`src/rtl/move_pkg.sv`:
```
// move_pkg: screen/sprite geometry and vertical-motion state shared by the fire
// character controller and the sprite-drawing stage.
`default_nettype none
package move_pkg;

  typedef enum logic [1:0] {
    GROUND  = 2'd0,
    RISING  = 2'd1,
    FALLING = 2'd2
  } move_state_t;

  localparam int SCREEN_W     = 1024;
  localparam int SCREEN_H     = 768;
  localparam int SPRITE_SRC   = 26;
  localparam int SPRITE_SCALE = 2;
  localparam int SPRITE_DIM   = SPRITE_SRC * SPRITE_SCALE;

  // Saturate a signed 13-bit candidate position into [lo, hi].
  function automatic logic signed [12:0] clamp13(input logic signed [12:0] v,
                                                 input logic signed [12:0] lo,
                                                 input logic signed [12:0] hi);
    if (v < lo)      return lo;
    else if (v > hi) return hi;
    else             return v;
  endfunction

endpackage
`default_nettype wire

```
`src/rtl/fire_move_ctl_if.sv`:
```
// fire_move_if: player inputs, frame sync and sprite position bundle.
`default_nettype none
interface fire_move_if;
  logic        vsync;
  logic        left;
  logic        right;
  logic        jump;
  logic [11:0] pos_x;
  logic [11:0] pos_y;
  logic        airborne;

  modport master (output vsync, left, right, jump,
                  input  pos_x, pos_y, airborne);
  modport slave  (input  vsync, left, right, jump,
                  output pos_x, pos_y, airborne);
endinterface
`default_nettype wire

```
`src/rtl/edge_rise.sv`:
```
// edge_rise: registered one-cycle pulse on each rising edge of sig.
`default_nettype none
module edge_rise (
  input  logic clk,
  input  logic rst,
  input  logic sig,
  output logic pulse
);
  logic sig_d;

  always_ff @(posedge clk or posedge rst) begin
    if (rst) begin
      sig_d <= 1'b0;
      pulse <= 1'b0;
    end else begin
      sig_d <= sig;
      pulse <= sig & ~sig_d;
    end
  end
endmodule
`default_nettype wire

```
`src/rtl/fire_move_ctl.sv`:
```
// fire_move_ctl: once-per-frame position update (walk, jump, gravity, clamping).
// Define FIRE_DOUBLE_JUMP_EN to allow one extra mid-air jump per airtime.
`default_nettype none
module fire_move_ctl
  import move_pkg::*;
#(
  parameter int X_MIN    = 0,
  parameter int X_MAX    = SCREEN_W,
  parameter int Y_MIN    = 0,
  parameter int SPRITE_W = SPRITE_DIM,
  parameter int SPRITE_H = SPRITE_DIM,
  parameter int FLOOR_Y  = SCREEN_H - SPRITE_H,
  parameter int X_START  = 100,
  parameter int H_SPEED  = 4,
  parameter int JUMP_V0  = 16,
  parameter int GRAVITY  = 1,
  parameter int V_MAX    = 16
) (
  input  logic        clk,
  input  logic        rst,
  fire_move_if.slave  bus
);
  localparam logic signed [12:0] X_LO  = 13'(X_MIN);
  localparam logic signed [12:0] X_HI  = 13'(X_MAX - SPRITE_W);
  localparam logic signed [12:0] Y_LO  = 13'(Y_MIN);
  localparam logic signed [12:0] Y_FL  = 13'(FLOOR_Y);
  localparam logic signed [12:0] H_SPD = 13'(H_SPEED);
  localparam logic [5:0]         V0    = 6'(JUMP_V0);
  localparam logic [5:0]         G     = 6'(GRAVITY);
  localparam logic [6:0]         VMAX7 = 7'(V_MAX);

  logic        tick;
  logic        jump_rise;
  logic        jump_req;
  move_state_t state, state_nxt;
  logic [5:0]  vel, vel_nxt;
  logic [6:0]  vel_inc;
  logic [11:0] x_pos, y_pos;
  logic signed [12:0] x_try, x_nxt, y_try, y_nxt;

  edge_rise u_vsync_edge (.clk(clk), .rst(rst), .sig(bus.vsync), .pulse(tick));
  edge_rise u_jump_edge  (.clk(clk), .rst(rst), .sig(bus.jump),  .pulse(jump_rise));

  always_comb begin
    x_try = $signed({1'b0, x_pos});
    if (bus.left && !bus.right)      x_try = x_try - H_SPD;
    else if (bus.right && !bus.left) x_try = x_try + H_SPD;
    x_nxt = clamp13(x_try, X_LO, X_HI);
  end

`ifdef FIRE_DOUBLE_JUMP_EN
  logic used_dj, used_dj_nxt;
`endif

  always_comb begin
    state_nxt = state;
    vel_nxt   = vel;
    y_nxt     = $signed({1'b0, y_pos});
    y_try     = $signed({1'b0, y_pos});
    vel_inc   = {1'b0, vel} + {1'b0, G};
    unique case (state)
      GROUND: begin
        if (jump_req) begin
          vel_nxt   = V0;
          state_nxt = RISING;
        end
      end
      RISING: begin
        y_try = $signed({1'b0, y_pos}) - $signed({7'd0, vel});
        if (y_try < Y_LO) begin
          y_nxt     = Y_LO;
          vel_nxt   = 6'd0;
          state_nxt = FALLING;
        end else begin
          y_nxt   = y_try;
          vel_nxt = vel - G;
          if (vel_nxt == 6'd0) state_nxt = FALLING;
        end
      end
      FALLING: begin
        vel_nxt = (vel_inc > VMAX7) ? VMAX7[5:0] : vel_inc[5:0];
        y_try   = $signed({1'b0, y_pos}) + $signed({7'd0, vel_nxt});
        if (y_try >= Y_FL) begin
          y_nxt     = Y_FL;
          vel_nxt   = 6'd0;
          state_nxt = GROUND;
        end else begin
          y_nxt = y_try;
        end
      end
      default: begin
        state_nxt = GROUND;
        vel_nxt   = 6'd0;
        y_nxt     = Y_FL;
      end
    endcase
`ifdef FIRE_DOUBLE_JUMP_EN
    // Mid-air jump relaunches from the current height, once per airtime.
    used_dj_nxt = used_dj;
    if (state != GROUND && jump_req && !used_dj) begin
      vel_nxt     = V0;
      state_nxt   = RISING;
      y_nxt       = $signed({1'b0, y_pos});
      used_dj_nxt = 1'b1;
    end
    if (state_nxt == GROUND) used_dj_nxt = 1'b0;
`endif
  end

  always_ff @(posedge clk or posedge rst) begin
    if (rst) begin
      state    <= GROUND;
      vel      <= 6'd0;
      x_pos    <= 12'(X_START);
      y_pos    <= 12'(FLOOR_Y);
      jump_req <= 1'b0;
`ifdef FIRE_DOUBLE_JUMP_EN
      used_dj  <= 1'b0;
`endif
    end else if (tick) begin
      state    <= state_nxt;
      vel      <= vel_nxt;
      x_pos    <= x_nxt[11:0];
      y_pos    <= y_nxt[11:0];
      // A press landing on the tick itself is kept for the following frame.
      jump_req <= jump_rise;
`ifdef FIRE_DOUBLE_JUMP_EN
      used_dj  <= used_dj_nxt;
`endif
    end else if (jump_rise) begin
      jump_req <= 1'b1;
    end
  end

  assign bus.pos_x    = x_pos;
  assign bus.pos_y    = y_pos;
  assign bus.airborne = (state != GROUND);
endmodule
`default_nettype wire

```
`src/flat_wrapper.sv`:
```
// flat-port wrapper written by rule: the top's interface ports become plain ports
module fire_move_ctl_flat import move_pkg::*;
#(
  parameter int X_MIN    = 0,
  parameter int X_MAX    = SCREEN_W,
  parameter int Y_MIN    = 0,
  parameter int SPRITE_W = SPRITE_DIM,
  parameter int SPRITE_H = SPRITE_DIM,
  parameter int FLOOR_Y  = SCREEN_H - SPRITE_H,
  parameter int X_START  = 100,
  parameter int H_SPEED  = 4,
  parameter int JUMP_V0  = 16,
  parameter int GRAVITY  = 1,
  parameter int V_MAX    = 16
)
  (clk, rst, bus_vsync, bus_left, bus_right, bus_jump, bus_pos_x, bus_pos_y, bus_airborne);
  fire_move_if bus_i ();
  input  logic clk;
  input  logic rst;
  input wire logic [$bits(bus_i.vsync)-1:0] bus_vsync;
  input wire logic [$bits(bus_i.left)-1:0] bus_left;
  input wire logic [$bits(bus_i.right)-1:0] bus_right;
  input wire logic [$bits(bus_i.jump)-1:0] bus_jump;
  output wire logic [$bits(bus_i.pos_x)-1:0] bus_pos_x;
  output wire logic [$bits(bus_i.pos_y)-1:0] bus_pos_y;
  output wire logic [$bits(bus_i.airborne)-1:0] bus_airborne;
  assign bus_i.vsync = bus_vsync;
  assign bus_i.left = bus_left;
  assign bus_i.right = bus_right;
  assign bus_i.jump = bus_jump;
  assign bus_pos_x = bus_i.pos_x;
  assign bus_pos_y = bus_i.pos_y;
  assign bus_airborne = bus_i.airborne;
  fire_move_ctl #(.X_MIN(X_MIN), .X_MAX(X_MAX), .Y_MIN(Y_MIN), .SPRITE_W(SPRITE_W), .SPRITE_H(SPRITE_H), .FLOOR_Y(FLOOR_Y), .X_START(X_START), .H_SPEED(H_SPEED), .JUMP_V0(JUMP_V0), .GRAVITY(GRAVITY), .V_MAX(V_MAX)) u_core (.clk(clk), .rst(rst), .bus(bus_i));
endmodule
```
`config.mk`:
```
export PLATFORM = asap7
export DESIGN_NAME = fire_move_ctl_flat
export DESIGN_NICKNAME = d
export VERILOG_FILES = /design/src/rtl/move_pkg.sv /design/src/rtl/fire_move_ctl_if.sv /design/src/rtl/edge_rise.sv /design/src/rtl/fire_move_ctl.sv /design/src/flat_wrapper.sv
export SDC_FILE = /design/constraint.sdc
export NUM_CORES = 1
export LEC_CHECK = 0
export BUFFER_PORTS_ARGS = -buffer_cell BUFx4_ASAP7_75t_R
export CORE_ASPECT_RATIO = 0.75
export CORE_UTILIZATION = 40
export CORNER = WC
export DETAILED_ROUTE_END_ITERATION = 7
export PLACE_DENSITY = 0.72
export SYNTH_ARGS = -nofsm -noshare
export SYNTH_HDL_FRONTEND = slang
export SYNTH_SLANG_ARGS = --single-unit
```
`constraint.sdc`:
```
# times in ps, capacitances in fF
create_clock -name clk -period 2670 [get_ports clk]
set_clock_uncertainty 20 [all_clocks]
set_input_delay 534 -clock clk [delete_from_list [all_inputs] [get_ports clk]]
set_output_delay 534 -clock clk [all_outputs]
set_load 0.5 [all_outputs]
```
==> metrics.csv, run 1 <==
stage,metric,value,unit
setup_path,max_stage_delay,168,ps
timing,setup_ws,1701,ps
routing,drtAntennaViolNets,0,
placement,port_buffers,26,
cells_and_area,num_antenna_cells,0,
status,status,completed,
pwr,swShare,43.92,%
routing,wl_m4,112,um
synthesis,synth_area,40.42,um^2
setup_path,worstSetupPathType,reg2reg,
synthesis,avgSynthCellArea,0.1312,um^2
pwr,p_per_area,2007,nW/um^2
timing,min_period,968.9,ps
placement,hpwl,612.8,um
placement,dp_slack,1650,ps
clock_network,htreeDepth,2,
synthesis,synth_area_leader_cell,DFFASRHQNx1,
setup_path,cpMaxStageDelayCell,DFFASRHQNx1,
pwr,p_int,50.51,uW
die,start_util,41.78,%
pwr,seq_power_share,27.1,%
setup_path,r2r_end,u_core.bus.pos_y[2],
setup_path,r2r_slack,1701,ps
die,io_pins,31,
timing,fmax,1.032,GHz
routing,viasPerCell,7.362,
timing,fin_tns_setup,0,ps
cells_and_area,final_area,45.29,um^2
flow_run,drv_cap,0,
routing,vias,3092,
routing,wl,809,um
pwr,pwr-share-clk,8.9,%
synthesis,yosys_warnings,1,
grt,track_usage,6.994,%
routing,drc,0,
clock_network,insertion_delay,81,ps
hold_path,min_to,u_core.jump_req,
timing,rsz0062_at_grt,false,
die,chipWidth,13.61,um
clock_network,clk_pin_slew,31,ps
hold_path,hold_path_depth,1,
die,dieHeight,10.71,um
cells_and_area,area_growth,12.05,%
setup_path,path_buf_inv,1,
hold_path,hold_class,reg2reg,
clock_network,cts_tree,built,
timing,slew_headroom,41.08,%
synthesis,async_flop_share,100.0,%
setup_path,crit_top_cell,FAx1,
clock_network,cts_buffers,5,
synthesis,synth_ff_type,DFFASRHQNx1,
die,die_area,145.7,um^2
timing,hold_violations,0,
synthesis,synth.distinct_cells,41,
routing,wl_m2,324,um
clock_network,cts.sinks,33,
placement,placed_area,44.45,um^2
synthesis,synth-seq-area-share,30.95,%
routing,drt-initial-drc-count,91,
setup_path,startpoint_type,flop,
timing,finalHoldWorstSlack,54.75,ps
synthesis,yosys-top-cells-area,"DFFASRHQNx1, AO21x1, OA21x2",
pwr,leakage,0.4501,uW
clock_network,post-cts-setup-buffer-count,0,
clock_network,clk_path_buf_depth,2,
placement,gp_congestion,0.5944,
routing,wl_m3,351,um
setup_path,required,2698,ps
setup_path,cp_top_family,compound AO/OA/AOI/OAI gates,
grt,grt_pass1_wl,1295,um
die,core-area,96.72,um^2
grt,grt_pass1_vias,2719,
routing,drt_pass1_iterations,4,
hold_path,min_from,u_core.u_jump_edge.pulse,
timing,post-route-period-util,36.29,%
timing,slew_viol_final,0,
setup_path,crit_chain,"INVx1, OR3x1, FAx1, FAx1, OA21x2, AO21x2, AOI211x1, NOR2x1, OR5x1, OA211x2, AO21x1, AOI22x1",
timing,tightest_slew,188.5,ps
pwr,fin_total_pwr,90.87,uW
grt,grt_max_degree,24,
synthesis,synth.top_cell.area_share,30.95,%
setup_path,crit_arrival,997,ps
clock_network,holdBufCountCts,0,
setup_path,path_max_fanout,17,
cells_and_area,fin_nets,369,
synthesis,syn_inst,308,
setup_path,rr_worst_depth,12,
cells_and_area,drive_gt1_share,28.49,%
setup_path,r2r-start,u_core.vel[0],
clock_network,cts_resized,0,
pwr,power.switching,39.91,uW
setup_path,end_kind,flop,
grt,gr-total-overflow,0,
die,rows,31,
routing,wl_per_cell,1.926,um
cells_and_area,final.fill_count,507,
clock_network,cts_root_buf,BUFx4,
timing,setup_violations,0,
synthesis,ys_seq_elements,33,
pwr,power_frac_comb,64.0,%
pwr,peakVddDrop,471.4,uV
## how the worst max path moves through the flow
stage,from,endpoint,cells past startpoint
6_report,u_core.vel[0],u_core.bus.pos_y[2],12
4_1_cts,u_core.vel[0],u_core.bus.pos_y[7],12
3_3_place_gp,bus_right,u_core.bus.pos_x[3],9
2_1_floorplan,bus_right,u_core.bus.pos_x[3],8
5_1_grt,u_core.vel[0],u_core.bus.pos_y[2],12
3_5_place_dp,bus_right,u_core.bus.pos_x[3],9
## area by class of cell
class	instances	area, um^2	share of cell area, %
Inverter	36	1.604	3.542
Multi-Input combinational cell	217	24.19	53.41
Clock inverter	1	0.07290	0.1610
Tap cell	62	1.808	3.992
Sequential cell	33	12.51	27.62
Tie cell	37	1.618	3.574
Timing Repair Buffer	27	2.726	6.021
Clock buffer	7	0.7582	1.674
## routing by layer
metal  GRT usage [%]  part of all wire, %  vias up
M4             2.789                   14       26
M2             17.78                   40     1710
M3             11.98                   43      226
M1                 -                    -     1130
M5             1.870                  2.5        0
M6                 0                    0        0
M7                 0                    0        -
## state kept, by name, summed over array words and instances, names as in the netlist
name	count
u_core.bus.pos_y	12
u_core.state	2
u_core.u_vsync_edge.sig_d	1
u_core.u_vsync_edge.pulse	1
u_core.vel	6
u_core.u_jump_edge.pulse	1
u_core.jump_req	1
u_core.bus.pos_x	8
u_core.u_jump_edge.sig_d	1
## cell usage after synthesis (2+ instances only)
master       count
AOI22x1          6
OA21x2          21
INVx1           35
NOR3x1           3
AO32x1           3
AOI21x1          8
AO22x1           2
AOI211x1         5
OA211x2          4
OAI21x1          9
MAJx2            3
FAx1             6
NAND2x1         13
OR4x1            3
AND3x1          14
AND4x1           7
DFFASRHQNx1     33
OR5x1            3
XOR2x2           4
AO221x1          6
BUFx2           12
AO21x1          38
OR2x2            4
BUFx3            2
NOR2x1          16
OR3x1            8
XNOR2x2          8
BUFx6f           5
AO31x2           2
AND2x2          13
AND5x1           2
## per-stage QoR
step / std cells / util, %
4_1_cts: 420 / 46.82
6_report: 420 / 46.82
2_1_floorplan: 343 / -
3_5_place_dp: 412 / 45.96
3_3_place_gp: 412 / 45.96
5_1_grt: 420 / 46.82
## worst register-to-register path, stage delays in order, from the launching register on
cell	delay, ps
DFFASRHQNx1	168
INVx1	68
OR3x1	63
FAx1	73
FAx1	92
OA21x2	62
AO21x2	46
AOI211x1	66
NOR2x1	33
OR5x1	82
OA211x2	91
AO21x1	52
AOI22x1	22
## cell families (layout without fill, tap and decap cells)
kind of cell / after synthesis / in the layout / synth area share (%)
other cells: 2 / 37 / 0.2165
xor+xnor: 12 / 12 / 4.762
fa+ha+maj: 9 / 9 / 4.004
flops: 33 / 33 / 30.95
buf+inv: 56 / 71 / 8.983
compound gates: 109 / 109 / 30.84
simple gates: 87 / 87 / 20.24
## placed cells by master, fill, tap and decap left out, drive strengths merged, types with 5 or more instances in the layout
cell type	instances
AND4	7
AOI211	5
AOI22	6
NAND2	13
OA21	21
XNOR2	8
OR3	8
AND2	14
DFFASRHQN	33
AND3	14
INV	37
TIEHI	33
BUF	34
FA	6
AO221	6
AO21	39
OAI21	9
AOI21	8
NOR2	16
## power by group through the flow
stage               logic [uW]  clock network [uW]  registers [uW]
floorplan                 54.1                   0            20.8
global placement          57.5                   0            24.7
detailed placement        57.8                   0            24.7
CTS                       58.0                8.15            24.5
global route              60.8                8.53            25.1
finish                    58.2                8.08            24.6
Note: power is estimated with default switching activity, not from simulation.
==> inputs of run 2 (changes only) <==
==> constraint.sdc (replaced) <==
# times in ps, capacitances in fF
create_clock -name clk -period 1010 [get_ports clk]
set_clock_uncertainty 20 [all_clocks]
set_input_delay 202 -clock clk [delete_from_list [all_inputs] [get_ports clk]]
set_output_delay 202 -clock clk [all_outputs]
set_load 0.5 [all_outputs]
==> run 2 against run 1 <==
- global-route usage decreased by 0.094 points
- critical endpoint unchanged
- worst hold slack worse by 1.7 ps
- power rose to 2.6 times the previous value
- sequential share of layout area is 0.089 points lower
- non-clock buffer count is 2 higher
- sequential power rose to 2.5 times the previous value
- highest routed layer unchanged
- final cell count up 0.48%
- largest power group unchanged
- largest cell class unchanged
- cell area up 0.32%
==> metrics.csv, run 2 (synthesis gave the netlist of run 1 again) <==
stage,metric,value,unit
status,status,completed,
die,start_util,41.78,%
routing,wl_per_cell,1.877,um
clock_network,cts.sinks,33,
timing,fin_tns_setup,0,ps
die,io_pins,31,
die,rows,31,
placement,port_buffers,26,
pwr,peakVddDrop,1273,uV
setup_path,path_max_fanout,17,
clock_network,htreeDepth,2,
timing,fmax,1.141,GHz
clock_network,cts_buffers,5,
timing,slew_viol_final,0,
routing,drtAntennaViolNets,0,
clock_network,post-cts-setup-buffer-count,0,
timing,hold_violations,0,
routing,viasPerCell,7.201,
pwr,leakage,0.4520,uW
setup_path,required,1034,ps
setup_path,crit_arrival,900,ps
routing,drt_pass1_iterations,3,
die,core-area,96.72,um^2
cells_and_area,final_cell_mix,"AO21x1, INVx1, DFFASRHQNx1, TIEHIx1, BUFx4",
routing,drt-initial-drc-count,105,
grt,grt_pass1_vias,2759,
setup_path,worstSetupPathType,reg2reg,
grt,grt_max_degree,21,
clock_network,clk_path_buf_depth,2,
cells_and_area,num_antenna_cells,0,
setup_path,end_kind,flop,
clock_network,cts_tree,built,
cells_and_area,area_growth,12.41,%
grt,gr-total-overflow,0,
timing,post-route-period-util,86.77,%
routing,wl,792,um
die,dieHeight,10.71,um
routing,vias,3039,
timing,slew_headroom,40.85,%
timing,finalHoldWorstSlack,53.07,ps
grt,track_usage,6.900,%
timing,min_period,876.4,ps
cells_and_area,fin_nets,371,
timing,setup_violations,0,
placement,dp_slack,139.8,ps
clock_network,cts_root_buf,BUFx4,
hold_path,hold_class,reg2reg,
routing,drc,0,
clock_network,clk_pin_slew,32,ps
flow_run,drv_cap,0,
setup_path,startpoint_type,flop,
timing,rsz0062_at_grt,false,
pwr,p_per_area,5277,nW/um^2
cells_and_area,final_common_cell,AO21x1,
cells_and_area,largest_register_ffs,12,
placement,hpwl,600.7,um
cells_and_area,drive_gt1_share,28.89,%
die,chipWidth,13.61,um
clock_network,cts_resized,0,
timing,setup_ws,133.6,ps
placement,gp_congestion,0.5764,
die,die_area,145.7,um^2
cells_and_area,utilization,46.97,%
timing,tightest_slew,189.3,ps
clock_network,insertion_delay,79,ps
clock_network,holdBufCountCts,0,
grt,grt_pass1_wl,1296,um
[run 2: cell count changes in the layout (fill, tap and decap cells not counted), sizes merged]
cell  change
BUF       +2
[run 2: per-stage QoR]
stage | instances | area, um^2 | total power, uW
final | 422 | 45.43 | 239.8
after global routing | 422 | 45.43 | 249.8
after CTS | 422 | 45.43 | 240.0
after detailed placement | 414 | 44.60 | 218.4
after global placement | 414 | 44.60 | 217.7
after floorplan | 343 | 41.95 | 197.5
[run 2: per-layer routing]
| layer | routed length [um] | part of all wire (%) | GRT usage [%] | up-vias |
|---|---|---|---|---|
| M1 | - | - | - | 1134 |
| M3 | 357 | 45 | 12.42 | 197 |
| M5 | 18 | 2.3 | 1.633 | 0 |
| M4 | 87 | 11 | 2.120 | 19 |
| M6 | 0 | 0 | 0 | 0 |
| M2 | 330 | 42 | 17.60 | 1689 |
| M7 | 0 | 0 | 0 | - |
[run 2: final timing paths]
| path | start | to | slack, ps | depth (start not counted) |
|---|---|---|---|---|
| worst max-delay path | u_core.vel[5] | u_core.bus.pos_y[2] | 134 | 12 |
| worst min-delay path | u_core.u_jump_edge.pulse | u_core.jump_req | 53 | 1 |
| worst max register to register | u_core.vel[5] | u_core.bus.pos_y[2] | 134 | 12 |
| worst min register to register | u_core.u_jump_edge.pulse | u_core.jump_req | 53 | 1 |
| max in group asynchronous | rst | u_core.bus.pos_y[6] | 651 | 3 |
| min in group asynchronous | rst | u_core.u_vsync_edge.sig_d | 131 | 2 |
[run 2: power breakdown]
part	total, uW	switching [uW]	internal, uW
registers	61.5	18.6	42.9
logic	157	76.1	80.6
clock network	21.2	10.6	10.7
[run 2: area by class of cell]
cell class | instances | area (um^2)
repair buffers | 29 | 2.872
fillers | 521 | 51.29
multi-input cells | 217 | 24.19
tie cells | 37 | 1.618
well taps | 62 | 1.808
flip-flops and latches | 33 | 12.51
inverters | 36 | 1.604
clock inverters | 1 | 0.07290
clock buffers | 7 | 0.7582
[run 2: critical path: stages, from the launching register on]
cell and delay (ps):
DFFASRHQNx1 136, NAND2x1 38, OR3x1 58, FAx1 65
FAx1 83, OA21x2 60, AO21x2 46, AOI211x1 62
NOR2x1 32, OR5x1 80, OA211x2 87, AO21x1 50
AOI22x1 22
==> inputs of run 3 (changes only) <==
--- a/config.mk
+++ b/config.mk
@@ -7,10 +7,11 @@
 export LEC_CHECK = 0
 export BUFFER_PORTS_ARGS = -buffer_cell BUFx4_ASAP7_75t_R
 export CORE_ASPECT_RATIO = 0.75
-export CORE_UTILIZATION = 40
+export CORE_UTILIZATION = 60
 export CORNER = WC
 export DETAILED_ROUTE_END_ITERATION = 7
-export PLACE_DENSITY = 0.72
+export PLACE_DENSITY = 0.94
+export RECOVER_POWER = 25
 export SYNTH_ARGS = -nofsm -noshare
 export SYNTH_HDL_FRONTEND = slang
 export SYNTH_SLANG_ARGS = --single-unit
==> run 3 against run 2 <==
- the flow now finishes with violations (max-slew violations)
- non-clock buffer count is 1 lower
- core utilization is 21 points higher
- wire length is 1.5% lower
- register-to-register slack worse by 3 ps
- via count is 4.6% higher
- final cell count is 2.8% lower
- power is 1.4% lower
- cell area is 1.3% lower
- sequential power is 1% higher
- critical path depth is 1 lower
- first-iteration DRC count is 58% higher
- largest cell class unchanged
==> metrics.csv, run 3 (synthesis gave the netlist of run 1 again) <==
stage,metric,value,unit
status,status,"finished, violations left",
status,violations,max-slew violations,
routing,vias,3178,
pwr,peakVddDrop,1816,uV
routing,wl_m3,376,um
cells_and_area,utilization,67.58,%
cells_and_area,final_cell_mix,"AO21x1, INVx1, DFFASRHQNx1, TIEHIx1, BUFx4",
clock_network,holdBufCountCts,0,
die,chipWidth,11.48,um
routing,drt_pass1_iterations,4,
die,dieHeight,9.107,um
flow_run,drv_cap,0,
setup_path,path_max_fanout,17,
routing,wl,780,um
hold_path,hold_class,reg2reg,
timing,min_period,879.5,ps
grt,grt_max_degree,34,
setup_path,startpoint_type,flop,
clock_network,cts_resized,0,
routing,drtAntennaViolNets,0,
timing,slew_headroom,-49.80,%
cells_and_area,largest_register_ffs,12,
cells_and_area,area_growth,10.93,%
routing,wl_per_cell,1.902,um
cells_and_area,num_antenna_cells,0,
setup_path,required,1031,ps
routing,drc,0,
die,die_area,104.5,um^2
routing,drt-initial-drc-count,166,
die,io_pins,31,
die,start_util,60.92,%
setup_path,cpMaxStageDelayCell,DFFASRHQNx1,
timing,hold_violations,0,
cells_and_area,final_common_cell,AO21x1,
timing,fmax,1.137,GHz
timing,tightest_slew,479.4,ps
placement,gp_congestion,0.5436,
timing,setup_violations,0,
placement,hpwl,598.9,um
clock_network,insertion_delay,75,ps
setup_path,crit_top_cell,FAx1,
timing,rsz0062_at_grt,false,
routing,wl_m4,114,um
routing,wl_m2,269,um
die,core-area,66.34,um^2
cells_and_area,fin_nets,370,
pwr,p_per_area,5275,nW/um^2
clock_network,cts_root_buf,BUFx2,
setup_path,worstSetupPathType,reg2reg,
clock_network,post-cts-setup-buffer-count,0,
grt,grt_pass1_wl,1270,um
cells_and_area,drive_gt1_share,28.21,%
clock_network,htreeDepth,2,
timing,fin_tns_setup,0,ps
setup_path,path_buf_inv,0,
setup_path,crit_arrival,901,ps
grt,gr-total-overflow,0,
pwr,leakage,0.4461,uW
timing,post-route-period-util,87.07,%
setup_path,end_kind,flop,
clock_network,cts.sinks,33,
setup_path,max_stage_delay,145,ps
clock_network,cts_buffers,5,
setup_path,cp_top_family,simple AND/OR/NAND/NOR gates,
placement,port_buffers,26,
grt,grt_pass1_vias,2741,
timing,slew_viol_final,34,
clock_network,clk_pin_slew,47,ps
grt,track_usage,9.279,%
setup_path,crit_chain,"AND2x4, NAND2x1, FAx1, FAx1, MAJx2, AOI211x1, AND2x2, OR5x1, OA211x2, AO21x1, AOI22x1",
clock_network,cts_tree,built,
clock_network,clk_path_buf_depth,2,
die,rows,26,
routing,viasPerCell,7.751,
-- run 3: cell count changes in the layout (fill, tap and decap cells not counted) --
cell,delta
BUFx4,-5
BUFx2,+4
INVx1,+1
INVx2,-1
INVx3,-1
-- run 3: power breakdown --
part	internal [uW]	leakage (uW)	switching [uW]
clock network	7.30	0.00896	9.67
logic	80.5	0.359	76.5
registers	42.8	0.0781	19.2
-- run 3: path summary, 6_finish.rpt --
check                      cells after the start                      from  slack (ps)                   endpoint
max in group asynchronous                      2                       rst         547        u_core.bus.pos_x[5]
setup reg to reg                              11             u_core.vel[4]         131        u_core.bus.pos_y[3]
setup / recovery                              11             u_core.vel[4]         131        u_core.bus.pos_y[3]
hold / removal                                 1  u_core.u_jump_edge.pulse          52            u_core.jump_req
min in group asynchronous                      2                       rst         240  u_core.u_vsync_edge.sig_d
hold reg to reg                                1  u_core.u_jump_edge.pulse          52            u_core.jump_req
-- run 3: cell type report --
cell class | count | area (um^2)
well taps | 52 | 1.516
flip-flops and latches | 33 | 12.51
repair buffers | 28 | 2.799
inverters | 36 | 1.589
clock buffers | 7 | 0.6124
tie cells | 37 | 1.618
multi-input cells | 217 | 24.19
fillers | 333 | 21.51
-- run 3: per-layer routing --
layer | part of all wire (%) | global-route usage [%]
M6 | 0 | 0
M5 | 2.4 | 2.071
M3 | 48 | 17.90
M2 | 34 | 22.52
M4 | 15 | 2.523
M7 | 0 | 0
-- run 3: stage by stage --
stage / hold WS, ps / area, um^2 / std cells / total power, uW / setup slack (ps)
global route: 54.98 / 44.83 / 410 / 244.8 / 103.9
finish: 52.25 / 44.83 / 410 / 236.5 / 130.5
detailed placement: 54.06 / 44.24 / 403 / 218.7 / 140.2
floorplan: 52.11 / 41.95 / 343 / 197.5 / 130.5
global placement: 52.69 / 44.24 / 403 / 216.0 / 163.8
CTS: 52.94 / 44.85 / 410 / 235.4 / 134.6
